--- config.mk ---
export PLATFORM = ihp-sg13g2
export DESIGN_NAME = demux_serializer
export DESIGN_NICKNAME = d
export VERILOG_FILES = /design/src/rtl/demux_serializer.sv
export SDC_FILE = /design/constraint.sdc
export NUM_CORES = 1
export LEC_CHECK = 0
export BUFFER_PORTS_ARGS = -buffer_cell sg13g2_buf_2
export CAP_MARGIN = 20
export CELL_PAD_IN_SITES_DETAIL_PLACEMENT = 1
export CELL_PAD_IN_SITES_GLOBAL_PLACEMENT = 1
export CORE_AREA = 18 18 139 154
export CTS_CLUSTER_DIAMETER = 100
export DETAILED_ROUTE_END_ITERATION = 10
export DIE_AREA = 0 0 157 172
export PLACE_DENSITY = 0.65
export SYNTH_ARGS = -nofsm -noshare
export SYNTH_HDL_FRONTEND = slang
export SYNTH_SLANG_ARGS = --single-unit
--- constraint.sdc ---
create_clock -name clk_sys -period 2.19 [get_ports clk_sys]
set_clock_uncertainty 0.05 [all_clocks]
set_input_delay 0.657 -clock clk_sys [delete_from_list [all_inputs] [get_ports clk_sys]]
set_output_delay 0.657 -clock clk_sys [all_outputs]
set_load 0.01 [all_outputs]
--- src/rtl/demux_serializer.sv ---
// Serialises MST_DWIDTH-bit words into SYS_DWIDTH-bit beats and routes them
// to one of NUM_CH decryption-core inputs.
module demux_serializer #(
    parameter int MST_DWIDTH = 32,
    parameter int SYS_DWIDTH = 8,
    parameter int NUM_CH     = 3,
    parameter int SEL_W      = 2,
    parameter bit MSB_FIRST  = 1'b1
) (
    input  logic                         clk_sys,
    input  logic                         rst,
    input  logic [SEL_W-1:0]             select,
    input  logic [MST_DWIDTH-1:0]        data_i,
    input  logic                         valid_i,
    output logic                         ready_o,
    output logic [NUM_CH*SYS_DWIDTH-1:0] data_o,
    output logic [NUM_CH-1:0]            valid_o,
    output logic                         busy_o,
    output logic                         err_o
);

    localparam int BEATS = MST_DWIDTH / SYS_DWIDTH;
    localparam int CNT_W = (BEATS > 1) ? $clog2(BEATS) : 1;

    typedef enum logic [0:0] {
        IDLE  = 1'b0,
        SHIFT = 1'b1
    } state_t;

    state_t                        state_q, state_d;
    logic [CNT_W-1:0]              cnt_q, cnt_d;
    logic [MST_DWIDTH-1:0]         shreg_q, shreg_d;
    logic [SEL_W-1:0]              ch_q, ch_d;
    logic [NUM_CH*SYS_DWIDTH-1:0]  data_q, data_d;
    logic [NUM_CH-1:0]             valid_q, valid_d;
    logic                          err_q, err_d;

    logic                          last;
    logic                          accept;
    logic                          sel_ok;
    logic                          emit;
    logic [SYS_DWIDTH-1:0]         beat;

    function automatic logic [SYS_DWIDTH-1:0] beat_of(
        input logic [MST_DWIDTH-1:0] w
    );
        if (MSB_FIRST) return w[MST_DWIDTH-1 -: SYS_DWIDTH];
        else           return w[SYS_DWIDTH-1:0];
    endfunction

    // Moves the next beat into the position beat_of() reads from.
    function automatic logic [MST_DWIDTH-1:0] shift_of(
        input logic [MST_DWIDTH-1:0] w
    );
        if (MSB_FIRST) return w << SYS_DWIDTH;
        else           return w >> SYS_DWIDTH;
    endfunction

    assign last    = (state_q == SHIFT) && (cnt_q == CNT_W'(BEATS - 1));
    assign ready_o = (state_q == IDLE) || last;
    assign accept  = valid_i && ready_o;
    assign sel_ok  = 32'(select) < 32'(NUM_CH);

    assign data_o  = data_q;
    assign valid_o = valid_q;
    assign busy_o  = (state_q == SHIFT);
    assign err_o   = err_q;

    always_ff @(posedge clk_sys or posedge rst) begin
        if (rst) begin
            state_q <= IDLE;
            cnt_q   <= '0;
            shreg_q <= '0;
            ch_q    <= '0;
            data_q  <= '0;
            valid_q <= '0;
            err_q   <= 1'b0;
        end else begin
            state_q <= state_d;
            cnt_q   <= cnt_d;
            shreg_q <= shreg_d;
            ch_q    <= ch_d;
            data_q  <= data_d;
            valid_q <= valid_d;
            err_q   <= err_d;
        end
    end

    always_comb begin
        state_d = state_q;
        cnt_d   = cnt_q;
        unique case (state_q)
            IDLE: begin
                cnt_d = '0;
                if (accept && sel_ok && (BEATS > 1)) state_d = SHIFT;
            end
            SHIFT: begin
                if (!last) begin
                    cnt_d = cnt_q + CNT_W'(1);
                end else begin
                    cnt_d   = '0;
                    state_d = (accept && sel_ok) ? SHIFT : IDLE;
                end
            end
            default: begin
                state_d = IDLE;
                cnt_d   = '0;
            end
        endcase
    end

    always_comb begin
        shreg_d = shreg_q;
        ch_d    = ch_q;
        err_d   = 1'b0;
        emit    = 1'b0;
        beat    = '0;
        data_d  = '0;
        valid_d = '0;
        if (accept) begin
            if (sel_ok) begin
                shreg_d = shift_of(data_i);
                ch_d    = select;
                beat    = beat_of(data_i);
                emit    = 1'b1;
            end else begin
                err_d = 1'b1;
            end
        end else if ((state_q == SHIFT) && !last) begin
            shreg_d = shift_of(shreg_q);
            beat    = beat_of(shreg_q);
            emit    = 1'b1;
        end
        for (int c = 0; c < NUM_CH; c++) begin
            if (emit && (ch_d == SEL_W'(c))) begin
                data_d[c*SYS_DWIDTH +: SYS_DWIDTH] = beat;
                valid_d[c]                         = 1'b1;
            end
        end
    end

endmodule

==> results of run 1 <==
[synthesized netlist by cell type]
cell type,instances,area (um^2)
inv_1,30,163
nand2b_1,9,81.6
nand2_1,1,7.26
o21ai_1,43,390
and4_1,8,116
nor2_1,2,14.5
nor2b_2,3,38.1
a21o_1,11,140
and2_1,18,163
buf_8,5,118
xnor2_1,1,14.5
dfrbpq_1,57,2790
nand2_2,2,21.8
nand3_1,10,90.7
a22oi_1,33,358
buf_2,9,81.6
nor2_2,2,21.8
nor3_1,1,9.07
a21oi_2,1,14.5
nand4_1,16,174
nand3b_1,2,25.4
a21oi_1,10,90.7
buf_1,5,36.3
buf_4,6,87.1
[final cells by class]
class,instances,area [um^2]
fillers,1131,9840
repair buffers,113,943
flip-flops and latches,57,2790
multi-input cells,173,1770
clock inverters,7,38.1
clock buffers,17,392
inverters,30,163
[sequential cells by signal (all words and copies together), names as in the netlist]
signal	count
busy_o	1
ch_q	2
data_o	24
cnt_q	2
valid_o	3
err_o	1
shreg_q	24
[metal layers]
layer | vias up | track usage, % | part of all wire, % | wire length, um
Metal3 | 15 | 8.91 | 45 | 4780
Metal2 | 1103 | 14.3 | 55 | 5830
Metal4 | 0 | 0 | 0.86 | 92
Metal5 | - | 0 | 0 | 0
Metal1 | 1278 | - | - | -
[worst max path at each step]
stage | to | from
after floorplan | busy_o$_DFF_PP0_ | rst
after global placement | err_o$_DFF_PP0_ | rst
after detailed placement | err_o$_DFF_PP0_ | rst
after CTS | ready_o | busy_o$_DFF_PP0_
after global routing | ready_o | busy_o$_DFF_PP0_
final | ready_o | busy_o$_DFF_PP0_
[cell families (layout without fill, tap and decap cells)]
| group | Yosys count | count (layout) | synth area share [%] |
|---|---|---|---|
| AO/OA/AOI/OAI | 98 | 98 | 19.7 |
| XOR/XNOR | 1 | 1 | 0.287 |
| buffers and inverters | 55 | 167 | 9.63 |
| flip-flops | 57 | 57 | 55.3 |
| AND/OR/NAND/NOR | 74 | 74 | 15.1 |
[per-stage QoR]
stage               utilization, %  cells  hold slack [ps]  instance area, um^2
global route                  38.3    397              263                 6100
finish                        38.3    397              243                 6100
CTS                           38.3    397              245                 6100
global placement              35.6    373              230                 5670
floorplan                        -    285              223                 5050
detailed placement            35.6    373              236                 5670
[report_power, final]
group / total [mW] / switching [mW] / internal, mW
registers: 2.10 / 0.138 / 1.96
logic: 0.959 / 0.548 / 0.410
clock network: 0.868 / 0.308 / 0.559
total: 3.93 / 0.995 / 2.93
[critical path, delay by kind of cell (launching register included)]
kind                   cells  cell delay, ps
flip-flops                 1             260
AND/OR/NAND/NOR            1             150
buffers and inverters      3             340
==> out/metrics.csv, run 1 <==
stage;metric;value;unit
status;outcome;complete, but fails checks;
status;failing checks;fanout limit;
timing;endpoints failing hold;0;
routing;DR pass1 iterations;4;
finish;nets@finish;429;
timing;Final Max Tran Viols;0;
global_route;number of global-route vias before repair;2662;
timing;max frequency;0.562;GHz
timing;final count of negative-setup-slack endpoints;0;
routing;DRC;0;
die;Tap Cells;0;
finish;n_diodes;0;
timing;relative slew slack;92.1;%
yosys;synthesized instance count;285;
pwr;overall power;3.93;mW
worst_setup_path;crit path capture type;output port;
yosys;Yosys reg bits;57;
die;core region area;15900;um^2
cts;clock transition at the registers of the reported paths;30;ps
worst_setup_path;CP arrival;1070;ps
routing;Vias;2396;
routing;Vias/cell;6.04;
die;Initial Utilization;31.7;%
finish;most frequent cells in the layout;68 x buf_2, 57 x dfrbpq_1, 45 x buf_1;
die;row count;35;
cts;CTS resizes;0;
worst_hold_path;hold depth;2;
worst_setup_path;reg-to-reg startpoint;busy_o$_DFF_PP0_;
worst_setup_path;CP peak stage delay;260;ps
worst_setup_path;R2R Setup Slk;750;ps
placed_design;Place WS;634;ps
routing;WL/cell;27.0;um
yosys;Seq/Total Area, Yosys;55.3;%
timing;Final Critical Period;1780;ps
global_route;Overflow after GRT;0;
timing;RSZ-0062 raised after global routing;false;
worst_setup_path;Reg-to-Reg End;data_o[12]$_DFF_PP0_;
timing;max-fanout violation count;1;
worst_setup_path;worst-path maximum fanout;8;
worst_setup_path;CP required;1480;ps
worst_setup_path;r2r worst-path depth;7;
placed_design;GPL Wtd Cong;0.484;
die;full die area;27000;um^2
global_route;largest net degree at the start of global routing;17;
routing;Routed WL;10700;um
worst_setup_path;crit-path cells;inv_1 > nor2_2 > inv_1 > buf_2;
timing;Fin Setup TNS;0;ps
placed_design;dpl hpwl;8530;um
flow_run;Max Cap Violations;0;
yosys;syn avg cell area;17.7;um^2
pwr;Power Dens Cells;644;nW/um^2
cts;CTS tree;built;
finish;share of cells above drive strength 1;23.4;%
yosys;synth unique cells;24;
global_route;global-route wire length before repair;16800;um
die;die extent in y;172;um
worst_setup_path;Slowest cell on crit path;dfrbpq_1;
timing;Final Worst Setup Slack;412;ps
pwr;Worst VDD drop;5640;uV
yosys;Post-Syn Nets;322;
finish;leading cell type in the layout, fill and taps excluded;buf_2;
timing;Slew @ Worst Pin;197;ps
worst_setup_path;WS Path Type;reg2out;
cts;total CTS buffers;17;
worst_hold_path;hold path startpoint;shreg_q[15]$_DFFE_PP0P_;
cts;post-CTS setup buffer count;0;
worst_setup_path;Worst Setup Start Kind;flop;
routing;Routed Antenna Nets;0;
cts;H-tree Lvls;4;
cts;Worst-Skew Late Latency;330;ps
cts;Max Buffers Root-to-Sink;2;
routing;DRT iter0 DRCs;134;
worst_setup_path;most frequent CP cell;inv_1;
placed_design;port buffer count;66;
cts;Clock Sinks;57;
global_route;GRT Util Overall;5.64;%
die;I/O pin count;67;
yosys;Post-Synthesis Cell Area;5050;um^2
global_route;initial antenna violation count;0;
yosys;Yosys warnings;1;
cts;clock root buffer master;buf_4;
cts;Hold Buf Count CTS;0;
worst_hold_path;min-delay worst type;reg2reg;
die;Die Wd;157;um
pwr;Leak;611;nW
finish;area grow syn2layout;20.8;%
worst_hold_path;Min-Delay Endpoint;shreg_q[23]$_DFFE_PP0P_;
timing;Tcrit/Tclk final;81.2;%
No activity file was read; power rests on OpenSTA's default activity.
==> inputs of run 2 (changes only) <==
- clock period: 2.19 -> 1.7 ns (I/O delays scaled with it)
==> run 2 against run 1 <==
The run still ends with fanout limit unresolved. Sequential share of layout area fell by 0.15 points. Non-clock buffer count rose by 1. Via count rose by 0.17%. Sequential cell count did not move.
==> out/metrics.csv, run 2 (synthesis results as in run 1) <==
stage;metric;value;unit
timing;max-fanout violation count;1;
cts;Clock Sinks;57;
timing;Final Critical Period;1580;ps
worst_setup_path;Slowest cell on crit path;dfrbpq_1;
worst_setup_path;crit-path cells;inv_1 > nor2_2 > inv_1 > buf_2;
global_route;GRT Util Overall;5.75;%
die;I/O pin count;67;
finish;n_diodes;0;
worst_setup_path;CP required;1140;ps
cts;H-tree Lvls;4;
die;Die Wd;157;um
worst_hold_path;min-delay worst type;reg2reg;
cts;clock root buffer master;buf_4;
pwr;Power Dens Cells;831;nW/um^2
die;full die area;27000;um^2
die;die extent in y;172;um
die;row count;35;
cts;clock transition at the registers of the reported paths;30;ps
finish;area grow syn2layout;21.2;%
placed_design;GPL Wtd Cong;0.486;
die;core region area;15900;um^2
worst_setup_path;worst-path maximum fanout;7;
finish;Layout Cells excl Fill;398;
cts;CTS tree;built;
timing;Slew @ Worst Pin;200;ps
timing;final count of negative-setup-slack endpoints;0;
timing;Fin Setup TNS;0;ps
die;Initial Utilization;31.7;%
finish;Filler Cells Inserted;1131;
placed_design;placed cell count;374;
routing;Vias;2400;
global_route;global-route wire length before repair;17000;um
cts;Worst-Skew Late Latency;330;ps
timing;Final Max Tran Viols;0;
routing;Metal2 WL;5890;um
cts;Hold Buf Count CTS;0;
pwr;Worst VDD drop;8170;uV
cts;total CTS buffers;17;
worst_setup_path;CP arrival;1020;ps
routing;WL/cell;27.6;um
finish;nets@finish;430;
routing;DRT iter0 DRCs;137;
finish;Reg area;2790;um^2
routing;Routed Antenna Nets;0;
placed_design;port buffer count;66;
finish;utilization after layout;38.4;%
routing;Routed WL;11000;um
pwr;Leak;613;nW
status;failing checks;fanout limit;
finish;leading cell type in the layout, fill and taps excluded;buf_2;
cts;Max Buffers Root-to-Sink;2;
routing;Metal4 wire length;181;um
worst_setup_path;most frequent CP cell;inv_1;
die;Tap Cells;0;
routing;DRC;0;
global_route;initial antenna violation count;0;
worst_setup_path;Worst Setup Start Kind;flop;
flow_run;Max Cap Violations;0;
routing;Vias/cell;6.03;
global_route;Overflow after GRT;0;
worst_setup_path;CP peak stage delay;260;ps
worst_setup_path;Buf+Inv Stages, Crit Path;3;
worst_setup_path;WS Path Type;reg2out;
timing;Tcrit/Tclk final;92.9;%
routing;DR WL Metal3;4920;um
timing;endpoints failing hold;0;
timing;max frequency;0.633;GHz
finish;share of cells above drive strength 1;24.4;%
placed_design;dpl hpwl;8500;um
timing;relative slew slack;92.0;%
finish;most frequent cells in the layout;70 x buf_2, 57 x dfrbpq_1, 43 x o21ai_1, 43 x buf_1, 36 x inv_1;
global_route;number of global-route vias before repair;2612;
status;outcome;complete, but fails checks;
global_route;largest net degree at the start of global routing;17;
worst_setup_path;family with the most delay on the worst path;buffers and inverters;
timing;RSZ-0062 raised after global routing;false;
cts;post-CTS setup buffer count;0;
finish;area occupied by multi-input gates;1770;um^2
routing;DR pass1 iterations;4;
cts;CTS resizes;0;
worst_setup_path;crit path capture type;output port;
==> run 2: cell type report <==
class | count | area share, %
clock inverters | 7 | 0.622
flip-flops and latches | 57 | 45.6
repair buffers | 114 | 15.7
clock buffers | 17 | 6.40
multi-input cells | 173 | 29.0
inverters | 30 | 2.70
==> run 2: path summary, 6_finish.rpt <==
| path | startpoint | end | cells after the start | slack, ps |
|---|---|---|---|---|
| worst max-delay path | busy_o$_DFF_PP0_ | ready_o | 4 | 120 |
| worst min-delay path | shreg_q[8]$_DFFE_PP0P_ | shreg_q[16]$_DFFE_PP0P_ | 2 | 240 |
| worst max register to register | busy_o$_DFF_PP0_ | shreg_q[31]$_DFFE_PP0P_ | 5 | 490 |
| worst min register to register | shreg_q[8]$_DFFE_PP0P_ | shreg_q[16]$_DFFE_PP0P_ | 2 | 240 |
| max in group asynchronous | rst | shreg_q[28]$_DFFE_PP0P_ | 4 | 880 |
| min in group asynchronous | rst | data_o[4]$_DFF_PP0_ | 2 | 380 |
==> run 2: layer usage <==
metal	GRT usage (%)	up-vias	part of all wire (%)
Metal2	14.6	1088	54
Metal1	-	1279	-
Metal3	9.00	33	45
Metal4	0.0510	0	1.6
Metal5	0	-	0
==> run 2: worst register-to-register path, delay by kind of cell, from the launching register on <==
family | cells | stage delay [ps]
AO/OA/AOI/OAI | 1 | 120
flip-flops | 1 | 260
buffers and inverters | 3 | 540
AND/OR/NAND/NOR | 1 | 100
==> run 2: power by group <==
part | internal (mW) | switching, mW | total, mW
logic | 0.539 | 0.723 | 1.26
clock network | 0.719 | 0.393 | 1.11
registers | 2.53 | 0.183 | 2.71
==> run 2: stage by stage <==
step	hold slack [ps]	setup slack [ps]	power (mW)	instance area, um^2
3_3_place_gp	232	330	3.94	5690
4_1_cts	245	95.8	5.13	6120
6_report	244	121	5.09	6120
5_1_grt	268	12.2	5.38	6120
3_5_place_dp	237	259	4.00	5690
2_1_floorplan	223	441	3.55	5050
==> inputs of run 3 (changes only) <==
- ABC_AREA: default -> 1
- CORE_AREA: 18 18 139 154 -> 18 18 129 143
- DIE_AREA: 0 0 157 172 -> 0 0 147 161
- HOLD_SLACK_MARGIN: default -> 0.05
- PLACE_DENSITY: 0.65 -> 0.67
==> run 3 against run 2 <==
The run still ends with fanout limit unresolved. Core utilization up 2.0 points. Count of clock-buffer cells in the layout unchanged. Combinational power about the same. First-iteration DRC count is 57% lower.
==> out/metrics.csv, run 3 <==
stage;metric;value;unit
worst_setup_path;crit-path cells;nand2_1 > nand2_2 > buf_2;
finish;Layout Cells excl Fill;339;
cts;clock transition at the registers of the reported paths;30;ps
status;failing checks;fanout limit;
routing;DRT iter0 DRCs;59;
worst_setup_path;worst-path maximum fanout;7;
yosys;Post-Synthesis Cell Area;4210;um^2
placed_design;dpl hpwl;6650;um
routing;DR pass1 iterations;4;
finish;nets@finish;371;
yosys;list of most frequent post-synthesis cells;57 x dfrbpq_1, 25 x o21ai_1, 24 x nor3_1;
timing;Tcrit/Tclk final;79.8;%
yosys;Post-Syn Nets;267;
yosys;Yosys top cell area share;66.3;%
timing;Final Critical Period;1360;ps
timing;RSZ-0062 raised after global routing;false;
cts;clock root buffer master;buf_4;
worst_setup_path;CP required;1140;ps
cts;Worst-Skew Late Latency;330;ps
timing;endpoints failing hold;0;
pwr;overall power;5.05;mW
pwr;Leak;501;nW
finish;share of cells above drive strength 1;28.0;%
timing;Final Worst Setup Slack;344;ps
yosys;synthesized instance count;230;
routing;Metal4 wire length;0;um
cts;CTS tree;built;
cts;Hold Buf Count CTS;0;
routing;DRC;0;
cts;H-tree Lvls;4;
yosys;synth unique cells;16;
die;die extent in y;161;um
pwr;Worst VDD drop;12900;uV
flow_run;Max Cap Violations;0;
timing;Final Max Tran Viols;0;
cts;total CTS buffers;17;
die;full die area;23700;um^2
yosys;Yosys reg bits;57;
yosys;Synth area leader;dfrbpq_1;
worst_setup_path;CP peak stage delay;190;ps
finish;leading cell type in the layout, fill and taps excluded;buf_2;
routing;Metal2 WL;4500;um
placed_design;Place WS;85.8;ps
finish;Filler Cells Inserted;922;
routing;DR WL Metal3;3940;um
placed_design;port buffer count;66;
pwr;Power Dens Cells;934;nW/um^2
global_route;Overflow after GRT;0;
routing;Routed Antenna Nets;0;
finish;area grow syn2layout;28.1;%
yosys;Seq/Total Area, Yosys;66.3;%
global_route;GRT Util Overall;5.27;%
routing;Vias/cell;5.37;
timing;max-fanout violation count;1;
placed_design;placed cell count;315;
cts;Max Buffers Root-to-Sink;2;
finish;utilization after layout;40.4;%
worst_hold_path;min-delay worst type;reg2reg;
die;core region area;13400;um^2
worst_setup_path;crit path capture type;output port;
timing;final count of negative-setup-slack endpoints;0;
global_route;largest net degree at the start of global routing;17;
yosys;Main synth FF type;dfrbpq_1;
routing;Vias;1820;
finish;n_diodes;0;
timing;max frequency;0.737;GHz
routing;WL/cell;24.9;um
finish;Reg area;2790;um^2
cts;CTS resizes;0;
timing;relative slew slack;90.8;%
cts;post-CTS setup buffer count;0;
yosys;syn avg cell area;18.3;um^2
worst_setup_path;family with the most delay on the worst path;flip-flops;
die;Initial Utilization;31.6;%
worst_setup_path;Slowest cell on crit path;dfrbpq_1;
die;I/O pin count;67;
yosys;Yosys warnings;1;
die;Die Wd;147;um
worst_setup_path;Buf+Inv Stages, Crit Path;1;
worst_setup_path;WS Path Type;reg2out;
worst_setup_path;Worst Setup Start Kind;flop;
placed_design;GPL Wtd Cong;0.487;
status;outcome;complete, but fails checks;
global_route;initial antenna violation count;0;
routing;Routed WL;8440;um
global_route;global-route wire length before repair;13600;um
timing;Fin Setup TNS;0;ps
worst_setup_path;CP arrival;800;ps
finish;most frequent cells in the layout;69 x buf_2, 57 x dfrbpq_1, 29 x buf_1;
die;Tap Cells;0;
yosys;largest cells by area after synthesis;dfrbpq_1 66%, o21ai_1 5.4%, nor3_1 5.2%;
timing;Slew @ Worst Pin;232;ps
yosys;most common cell in the netlist;dfrbpq_1;
die;row count;32;
cts;Clock Sinks;57;
global_route;number of global-route vias before repair;2119;
finish;area occupied by multi-input gates;1210;um^2
==> run 3: cell count changes in the layout (fill, tap and decap cells not counted), moves of 18 or more <==
cell / before / now
a22oi_1: 33 / 0
nor3_1: 1 / 24
nor2_1: 2 / 23
nand2_1: 1 / 20
and2_1: 18 / 0
o21ai_1: 43 / 25
==> run 3: cells by family after synthesis <==
kind of cell           synth area share [%]
AND/OR/NAND/NOR                        17.7
flip-flops                             66.3
AO/OA/AOI/OAI                          11.0
buffers and inverters                  5.04
==> run 3: layout make-up <==
class	instances	share of cell area, %
multi-input cells	140	22.4
inverters	19	1.98
repair buffers	99	15.9
clock buffers	17	7.26
clock inverters	7	0.706
flip-flops and latches	57	51.7
==> run 3: layer usage <==
metal	global-route usage (%)	vias up	share of wire [%]
Metal1	-	1014	-
Metal2	12.7	806	53
Metal3	8.78	0	47
Metal4	0	0	0
Metal5	0	-	0
==> run 3: final timing paths <==
path / start / endpoint / slack, ps / cells past startpoint
worst max-delay path: cnt_q[0]$_DFF_PP0_ / ready_o / 340 / 3
worst min-delay path: cnt_q[0]$_DFF_PP0_ / cnt_q[0]$_DFF_PP0_ / 230 / 1
worst max register to register: cnt_q[0]$_DFF_PP0_ / data_o[8]$_DFF_PP0_ / 400 / 7
worst min register to register: cnt_q[0]$_DFF_PP0_ / cnt_q[0]$_DFF_PP0_ / 230 / 1
max in group asynchronous: rst / shreg_q[17]$_DFFE_PP0P_ / 810 / 4
min in group asynchronous: rst / data_o[2]$_DFF_PP0_ / 410 / 3
==> run 3: power by group <==
group / total, mW / internal (mW) / switching (mW)
Sequential: 2.65 / 2.54 / 0.113
Combinational: 1.29 / 0.502 / 0.784
Clock: 1.11 / 0.719 / 0.388
Total: 5.05 / 3.76 / 1.28
==> run 3: stage by stage <==
step	cell area [um^2]	hold slack, ps
after floorplan	4220	193
after global placement	4970	203
after detailed placement	4970	219
final	5400	229
after CTS	5400	229
after global routing	5400	240
